**src/rtl/tilt_angle_filter_if.sv**
```systemverilog
// Sample/angle bundle between the accelerometer front end and the tilt filter.
// The master side delivers raw samples; the slave side returns the angle bytes.
interface tilt_angle_filter_if;
  logic        sample_valid;
  logic [15:0] accel_x;
  logic [15:0] accel_y;
  logic [7:0]  angle_x;
  logic [7:0]  angle_y;
  logic        angle_valid;
  logic        stale;

  modport master (
    output sample_valid, accel_x, accel_y,
    input  angle_x, angle_y, angle_valid, stale
  );

  modport slave (
    input  sample_valid, accel_x, accel_y,
    output angle_x, angle_y, angle_valid, stale
  );
endinterface

```
**src/rtl/tilt_angle_filter.sv**
```systemverilog
// Block-averages signed accelerometer samples per axis and maps them to angle bytes around
// CENTER, with a watchdog that returns the outputs to CENTER when samples stop arriving.
module tilt_angle_filter #(
  parameter int unsigned AVG_LOG2       = 3,
  parameter int unsigned SCALE_SHIFT    = 7,
  parameter logic [7:0]  CENTER         = 8'd135,
  parameter int unsigned TIMEOUT_CYCLES = 5000000
) (
  input logic                clk,
  input logic                rst,
  tilt_angle_filter_if.slave bus
);

  localparam int unsigned AccW   = 16 + AVG_LOG2;
  localparam int unsigned TimerW = $clog2(TIMEOUT_CYCLES + 1);
  localparam logic [TimerW-1:0]   TimerMax  = TimerW'(TIMEOUT_CYCLES);
  localparam logic [TimerW-1:0]   TimerLast = TimerW'(TIMEOUT_CYCLES - 1);
  localparam logic [AVG_LOG2-1:0] CountLast = '1;

  logic signed [AccW-1:0] acc_x_q, acc_y_q;
  logic signed [AccW-1:0] sum_x, sum_y;
  logic [AVG_LOG2-1:0]    count_q;
  logic signed [15:0]     avg_x_q, avg_y_q;
  logic                   s1_valid_q;
  logic [7:0]             sat_x_q, sat_y_q;
  logic                   s2_valid_q;
  logic [7:0]             angle_x_q, angle_y_q;
  logic                   angle_valid_q;
  logic                   stale_q;
  logic [TimerW-1:0]      timer_q;
  logic                   block_end;
  logic                   expire;

  // Scale, offset around CENTER and clamp into the unsigned byte range.
  function automatic logic [7:0] sat_angle(logic signed [15:0] avg);
    logic signed [15:0] scaled;
    logic signed [17:0] sum;
    scaled = avg >>> SCALE_SHIFT;
    sum    = $signed({10'd0, CENTER}) + 18'(scaled);
    if (sum < 18'sd0) begin
      return 8'd0;
    end else if (sum > 18'sd255) begin
      return 8'hff;
    end else begin
      return sum[7:0];
    end
  endfunction

  always_comb begin
    sum_x     = acc_x_q + AccW'($signed(bus.accel_x));
    sum_y     = acc_y_q + AccW'($signed(bus.accel_y));
    block_end = bus.sample_valid && (count_q == CountLast);
    // A sample arriving on the expiry cycle keeps the data alive.
    expire    = !bus.sample_valid && (timer_q == TimerLast);
  end

  always_ff @(posedge clk) begin
    if (rst) begin
      acc_x_q       <= '0;
      acc_y_q       <= '0;
      count_q       <= '0;
      avg_x_q       <= '0;
      avg_y_q       <= '0;
      s1_valid_q    <= 1'b0;
      sat_x_q       <= '0;
      sat_y_q       <= '0;
      s2_valid_q    <= 1'b0;
      angle_x_q     <= CENTER;
      angle_y_q     <= CENTER;
      angle_valid_q <= 1'b0;
      stale_q       <= 1'b1;
      timer_q       <= '0;
    end else begin
      if (bus.sample_valid) begin
        timer_q <= '0;
      end else if (timer_q != TimerMax) begin
        timer_q <= timer_q + TimerW'(1);
      end

      if (expire) begin
        acc_x_q       <= '0;
        acc_y_q       <= '0;
        count_q       <= '0;
        s1_valid_q    <= 1'b0;
        s2_valid_q    <= 1'b0;
        angle_x_q     <= CENTER;
        angle_y_q     <= CENTER;
        angle_valid_q <= 1'b0;
        stale_q       <= 1'b1;
      end else begin
        if (block_end) begin
          avg_x_q <= 16'(sum_x >>> AVG_LOG2);
          avg_y_q <= 16'(sum_y >>> AVG_LOG2);
          acc_x_q <= '0;
          acc_y_q <= '0;
          count_q <= '0;
        end else if (bus.sample_valid) begin
          acc_x_q <= sum_x;
          acc_y_q <= sum_y;
          count_q <= count_q + AVG_LOG2'(1);
        end
        s1_valid_q <= block_end;

        if (s1_valid_q) begin
          sat_x_q <= sat_angle(avg_x_q);
          sat_y_q <= sat_angle(avg_y_q);
        end
        s2_valid_q <= s1_valid_q;

        angle_valid_q <= s2_valid_q;
        if (s2_valid_q) begin
          angle_x_q <= sat_x_q;
          angle_y_q <= sat_y_q;
          stale_q   <= 1'b0;
        end
      end
    end
  end

  assign bus.angle_x     = angle_x_q;
  assign bus.angle_y     = angle_y_q;
  assign bus.angle_valid = angle_valid_q;
  assign bus.stale       = stale_q;

endmodule

```
**src/flat_wrapper.sv**
```systemverilog
// flat-port wrapper written by rule: the top's interface ports become plain ports
module tilt_angle_filter_flat 
#(
  parameter int unsigned AVG_LOG2       = 3,
  parameter int unsigned SCALE_SHIFT    = 7,
  parameter logic [7:0]  CENTER         = 8'd135,
  parameter int unsigned TIMEOUT_CYCLES = 5000000
)
  (clk, rst, bus_sample_valid, bus_accel_x, bus_accel_y, bus_angle_x, bus_angle_y, bus_angle_valid, bus_stale);
  tilt_angle_filter_if bus_i ();
  input logic clk;
  input logic rst;
  input wire logic [$bits(bus_i.sample_valid)-1:0] bus_sample_valid;
  input wire logic [$bits(bus_i.accel_x)-1:0] bus_accel_x;
  input wire logic [$bits(bus_i.accel_y)-1:0] bus_accel_y;
  output wire logic [$bits(bus_i.angle_x)-1:0] bus_angle_x;
  output wire logic [$bits(bus_i.angle_y)-1:0] bus_angle_y;
  output wire logic [$bits(bus_i.angle_valid)-1:0] bus_angle_valid;
  output wire logic [$bits(bus_i.stale)-1:0] bus_stale;
  assign bus_i.sample_valid = bus_sample_valid;
  assign bus_i.accel_x = bus_accel_x;
  assign bus_i.accel_y = bus_accel_y;
  assign bus_angle_x = bus_i.angle_x;
  assign bus_angle_y = bus_i.angle_y;
  assign bus_angle_valid = bus_i.angle_valid;
  assign bus_stale = bus_i.stale;
  tilt_angle_filter #(.AVG_LOG2(AVG_LOG2), .SCALE_SHIFT(SCALE_SHIFT), .CENTER(CENTER), .TIMEOUT_CYCLES(TIMEOUT_CYCLES)) u_core (.clk(clk), .rst(rst), .bus(bus_i));
endmodule
```
**config.mk**
```make
export PLATFORM = ihp-sg13g2
export DESIGN_NAME = tilt_angle_filter_flat
export DESIGN_NICKNAME = d
export VERILOG_FILES = /design/src/rtl/tilt_angle_filter_if.sv /design/src/rtl/tilt_angle_filter.sv /design/src/flat_wrapper.sv
export SDC_FILE = /design/constraint.sdc
export NUM_CORES = 1
export LEC_CHECK = 0
export BUFFER_PORTS_ARGS = -buffer_cell sg13g2_buf_2
export CORE_MARGIN = 20
export CORE_UTILIZATION = 35
export CTS_CLUSTER_SIZE = 8
export DETAILED_ROUTE_END_ITERATION = 6
export GPL_TIMING_DRIVEN = 0
export PLACE_DENSITY = 0.62
export SLEW_MARGIN = 20
export SYNTH_ARGS = -nofsm -noshare
export SYNTH_HDL_FRONTEND = slang
export SYNTH_SLANG_ARGS = --single-unit
```
**constraint.sdc**
```tcl
create_clock -name clk -period 2.4 [get_ports clk]
set_clock_uncertainty 0.15 [all_clocks]
set_input_delay 0.48 -clock clk [delete_from_list [all_inputs] [get_ports clk]]
set_output_delay 0.48 -clock clk [all_outputs]
set_load 0.03 [all_outputs]
```
# Word-level counts from Yosys, hierarchy flattened
# Index checks and enable logic that the tools add are counted.
dict set report word_totals {
  mem_bits_ro 0
  mem_bits_rw 0
  input_bits 35
  reg_bits 132
  output_inout_bits 18
  latch_bits 0
  n_memories 0
}
dict set report op_classes {
  shift 0
  reduce_logical 8
  addsub 6
  mux 4
  multipliers 0
  div_mod_pow 0
  order_cmp 4
  n_eq_ne 3
  n_bitwise 1
}
# operator count
set op_table {}
lappend op_table {{19-bit by 16-bit adder with 19-bit output} 2}
lappend op_table {{18-bit by 9-bit greater-than comparator with 1-bit output (second input constant)} 2}
lappend op_table {{18-bit by 1-bit less-than comparator with 1-bit output (second input constant)} 2}
lappend op_table {{8-bit 2-to-1 mux} 4}
lappend op_table {{23-bit by 1-bit adder with 23-bit output (second input constant)} 1}
lappend op_table {{23-bit == test (second input constant)} 1}
lappend op_table {{23-bit inequality test (second input constant)} 1}
lappend op_table {{9-bit by 9-bit adder with 10-bit output (first input constant)} 2}
lappend op_table {{2-bit AND reduction} 2}
lappend op_table {{2-bit OR reduction} 2}
lappend op_table {{3-bit by 1-bit adder with 3-bit output (second input constant)} 1}
lappend op_table {{3-bit == test (second input constant)} 1}
lappend op_table {{3-bit OR reduction} 1}
lappend op_table {{1-bit logical AND} 2}
lappend op_table {{1-bit logical NOT} 1}
lappend op_table {{1-bit inverter} 1}

# Depth between registers and ports, before layout
dict set report depth {
  ltp_word 4
  mapped_depth 14
  mapped_depth_nobuf 10
}

# Worst setup path before layout
# No wires, ideal clock.
dict set report synth_timing {
  path_kind {in2reg}
  start {input bus_accel_y[0]}
  end {register u_core.avg_y_q[15]}
  n_path_buf 1
  slack_ns 0.213
  t_arrival_ns 1.921
  path_stages 11
  path_cell_list {nand2_2 -> o21ai_1 -> a221oi_1 -> buf_4 -> a221oi_1 -> a21oi_2 -> o21ai_1 -> a21oi_2 -> a22oi_1 -> and4_1 -> or3_1}
}
dict set report synth_via {
  elab_chain_cells 1
}
# element line
set synth_rtl {}
lappend synth_rtl {{from (decl)} flat_wrapper.sv:15} ;# input wire logic [$bits(bus_i.accel_y)-1:0] bus_accel_y;
lappend synth_rtl {{19-bit by 16-bit adder with 19-bit output} tilt_angle_filter.sv:51} ;# sum_y = acc_y_q + AccW'($signed(bus.accel_y));
lappend synth_rtl {{to (signal assigned)} tilt_angle_filter.sv:93} ;# avg_y_q <= 16'(sum_y >>> AVG_LOG2);
lappend synth_rtl {{to (decl)} tilt_angle_filter.sv:23} ;# logic signed [15:0] avg_x_q, avg_y_q;
# Every way passes these cells.
# A chain may end at the register's enable or synchronous reset.

# Worst setup path after layout
dict set report layout_timing {
  start {register u_core.acc_y_q[0]}
  end {register u_core.avg_y_q[15]}
}
dict set report layout_via {
  elab_chain_cells 1
}
# element line
set layout_rtl {}
lappend layout_rtl {{from (decl)} tilt_angle_filter.sv:20} ;# logic signed [AccW-1:0] acc_x_q, acc_y_q;
lappend layout_rtl {{from (signal assigned)} tilt_angle_filter.sv:99} ;# acc_y_q <= sum_y;
lappend layout_rtl {{19-bit by 16-bit adder with 19-bit output} tilt_angle_filter.sv:51}
# Every way passes these cells.

==> results by group <==
Clock tree
  • CTS Buffer Depth: 3
  • Clk root buf: buf_8
  • H-tree depth: 5
  • Worst-Skew Late Latency: about 0.37 ns
  • CTS tree: done
  • Worst-path clk slew: around 0.030 ns
  • Hold Buf Count CTS: 0
  • Clock sinks: 118
  • Cts bufs inserted: 49

Critical path
  • WP depth: 11
  • Worst R2R Path Depth: 11
  • CP startpoint: u_core.acc_y_q[0]
  • CP Cell Sequence: nand2_2 -> o21ai_1 -> a221oi_1 -> buf_4 -> a221oi_1 -> a21oi_2 -> o21ai_1 -> a21oi_2 -> a22oi_1 -> and4_1 -> or3_1
  • Crit end category: flip-flop
  • CP max stage cell: a221oi_1
  • WP data arrival: 2.35 ns
  • Delay-heaviest family, CP: compound AO/OA/AOI/OAI gates
  • FF-to-FF Start: u_core.acc_y_q[0]
  • Nature of the critical path startpoint: flip-flop
  • Req. time, crit path: between 2 and 3 ns
  • Critical path peak fanout: 8
  • Critical Path Max Stage Delay: 0.33 ns
  • CP Buf/Inv Count: 1
  • Crit Path Category: flip-flop to flip-flop

Floorplan
  • DIE HEIGHT: about 240 µm
  • Initial core utilization: 35.6%
  • Core area: 37600 µm²
  • IO Count: 53
  • Die width: approximately 240 µm
  • Tap cells: 0
  • Row cnt: a little over 50
  • Die area: between 50000 and 60000 µm²

STA
  • Peak Freq: 445 MHz
  • Final worst path period share: 93.6%
  • Final Setup Violations: 0
  • Slew Limit Fails: 0
  • RSZ-0062 raised after global routing: no
  • Min cycle time layout: ~2.2 ns
  • Worst setup margin: about 0.15 ns
  • Max-fanout violation count: 1
  • Slew headroom: about 86%
  • Worst-Margin Slew: 0.353 ns
  • Hold Vio Cnt, Final: 0

Synth
  • Post-synthesis sequential area ratio: 43.2%
  • Yosys cell types: 34
  • Avg Cell Area, Syn: ~14 µm²
  • Cells after Synth: roughly 930
  • Most used flip-flop cell after synthesis: dfrbpq_1
  • Number of synthesized register bits: 118
  • Synth Cell Area: about 13000 µm²
  • YS warnings: 1

Detailed routing
  • Routed wire per std cell: between 20 and 25 µm
  • Via/cell ratio: roughly 5.4
  • DRC errors left: 0
  • DRT iter0 DRCs: about 230
  • Final wirelength: ~25 mm
  • Vias: 6430
  • First-pass DRT Iterations: 4
  • Final ANT Viol Nets: 0

Outcome
  • Failing checks: max-fanout violations
  • Status: complete, but fails checks

Power and ir drop
  • Comb power frac: under 10%
  • Pwr Density: ~380 nW/µm²
  • Leakage: around 1.4 µW
  • VDD IR max: between 6 and 7 mV
  • NetSw: 1210 µW
  • Clock network power share: 44.9%
  • Sw Ratio: about a fifth
  • Internal Power: around 5000 µW
  • Sequential share of power: between 40% and 50%

Min path
  • Hold path depth: 2
  • Hold Path Class: flip-flop to flip-flop
  • Hold path start: u_core.bus.stale

Global route
  • GRT Total Usage: around 6%
  • Vias in the first global route: around 6400
  • Initial antenna violation count: 0
  • Global-route wire length before repair: ~39 mm
  • Largest net degree at the start of global routing: 17
  • GRT overflow: 0

Place
  • IO Port Bufs: 43
  • HPWL after DPL: 19.0 mm
  • GP Congestion: just over 0.5
  • Dpl cells: roughly 1100
  • DP Worst Slack: -0.178 ns

Finish
  • Share of layout cells above drive strength 1: approximately a tenth
  • N_diodes: 0
  • Area Growth Syn to Fin: 22.8%
  • Layout Cells excl Fill: about 1200
  • FF+latch area: about 5800 µm²
  • Area occupied by multi-input gates: about 6900 µm²
  • Post-layout nets: between 1000 and 1500
  • Fillers: roughly 2300

Run
  • Max Cap Viol: 0
==> kinds of logic after synthesis <==
kind of cell	share of synthesized area (%)
other cells	0.0543
simple gates	27.2
compound gates	13.5
xor+xnor	10.1
flops	43.2
buf+inv	5.33
mux	0.543
==> routing by layer <==
metal,up-vias,wire length [µm],track usage (%)
Metal2,2775,12900,14.1
Metal4,4,369,0
Metal1,3586,-,-
Metal5,-,17,0
Metal3,65,11500,10.3
==> sequential cells by signal (all words and copies together) (netlist names) <==
name,flops
u_core.count_q,3
u_core.s1_valid_q,1
u_core.acc_y_q,19
u_core.acc_x_q,19
u_core.timer_q,23
u_core.bus.angle_valid,1
u_core.bus.stale,1
u_core.bus.angle_y,8
u_core.sat_x_q,8
u_core.avg_x_q,9
u_core.s2_valid_q,1
u_core.avg_y_q,9
u_core.bus.angle_x,8
u_core.sat_y_q,8
==> cells in the final DEF, fill, tap and decap left out, types with 15 or more instances in the layout <==
cell      count
nor2b_1      24
buf_2        51
or2_1        15
xor2_1       35
buf_1        95
o21ai_1      77
dfrbpq_1    118
nand3_1      33
a221oi_1     16
inv_1        43
tiehi       118
nor3_1       25
nor2_1      161
buf_16       16
buf_8        33
nand2_1      79
nand2b_1     16
and2_1       15
a21oi_1      66
xnor2_1      58
==> power by group through the flow <==
stage	logic [µW]	clock network (µW)	registers [µW]
after floorplan	479	0	2820
after global placement	590	0	2830
after detailed placement	615	0	2830
after CTS	618	2830	2810
after global routing	693	2940	2820
final	619	2790	2810
==> synth_stat cells, types with 2 or more instances <==
| master | number | area [µm²] |
|---|---|---|
| or4_1 | 4 | 58.1 |
| nor3_1 | 25 | 227 |
| nand2b_1 | 16 | 145 |
| buf_2 | 6 | 54.4 |
| xnor2_1 | 58 | 842 |
| o21ai_1 | 77 | 699 |
| and4_1 | 3 | 43.5 |
| and3_1 | 6 | 76.2 |
| nor4_2 | 2 | 43.5 |
| a21oi_1 | 66 | 599 |
| and2_1 | 15 | 136 |
| buf_1 | 63 | 457 |
| a21o_1 | 11 | 140 |
| nor2_2 | 2 | 21.8 |
| xor2_1 | 35 | 508 |
| dfrbpq_1 | 118 | 5780 |
| or3_1 | 11 | 140 |
| a22oi_1 | 9 | 97.6 |
| mux2_1 | 4 | 72.6 |
| a21oi_2 | 3 | 43.5 |
| nor2b_1 | 24 | 218 |
| or2_1 | 15 | 136 |
| nor2_1 | 161 | 1170 |
| nand4_1 | 11 | 120 |
| nand3b_1 | 11 | 140 |
| nand3_1 | 33 | 299 |
| nor4_1 | 8 | 87.1 |
| a221oi_1 | 16 | 232 |
| nand2_1 | 79 | 573 |
| inv_1 | 33 | 180 |
==> final timing paths <==
kind	to	slack [ns]
min reg2reg	u_core.bus.stale	0.14
max	u_core.avg_y_q[15]	0.15
min	u_core.bus.stale	0.14
max reg2reg	u_core.avg_y_q[15]	0.15
==> through the flow <==
| stage | hold WS (ns) | setup TNS, ns | area, µm² | power [µW] | util (%) |
|---|---|---|---|---|---|
| 5_1_grt | 0.151 | 0 | 16400 | 6450 | 43.7 |
| 3_5_place_dp | 0.142 | -1.53 | 14900 | 3440 | 39.6 |
| 6_report | 0.143 | 0 | 16400 | 6220 | 43.7 |
| 4_1_cts | 0.149 | 0 | 16400 | 6260 | 43.7 |
| 3_3_place_gp | 0.130 | -1.01 | 14600 | 3420 | 38.9 |
| 2_1_floorplan | 0.132 | 0 | 14200 | 3300 | - |
==> layout make-up <==
cell class / count / share of cell area [%]
multi-input cells: 706 / 41.9
inverters: 34 / 1.14
plain buffers: 70 / 3.20
clock buffers: 49 / 9.16
clock inverters: 10 / 0.331
tie cells: 118 / 5.21
flip-flops and latches: 118 / 35.2
repair buffers: 77 / 3.90
==> worst reg2reg max path: cells and delay by family (launching register included) <==
kind | cells | stage delay [ns]
flops | 1 | 0.20
buf+inv | 1 | 0.13
simple gates | 3 | 0.37
compound gates | 7 | 1.28
==> repair_timing <==
item,4_1_cts,5_1_grt
resized for setup,0,2
endpoints found under the setup margin,0,15
endpoints found under the hold margin,0,0
setup buffers,0,0
No activity file was read; power rests on OpenSTA's default activity.
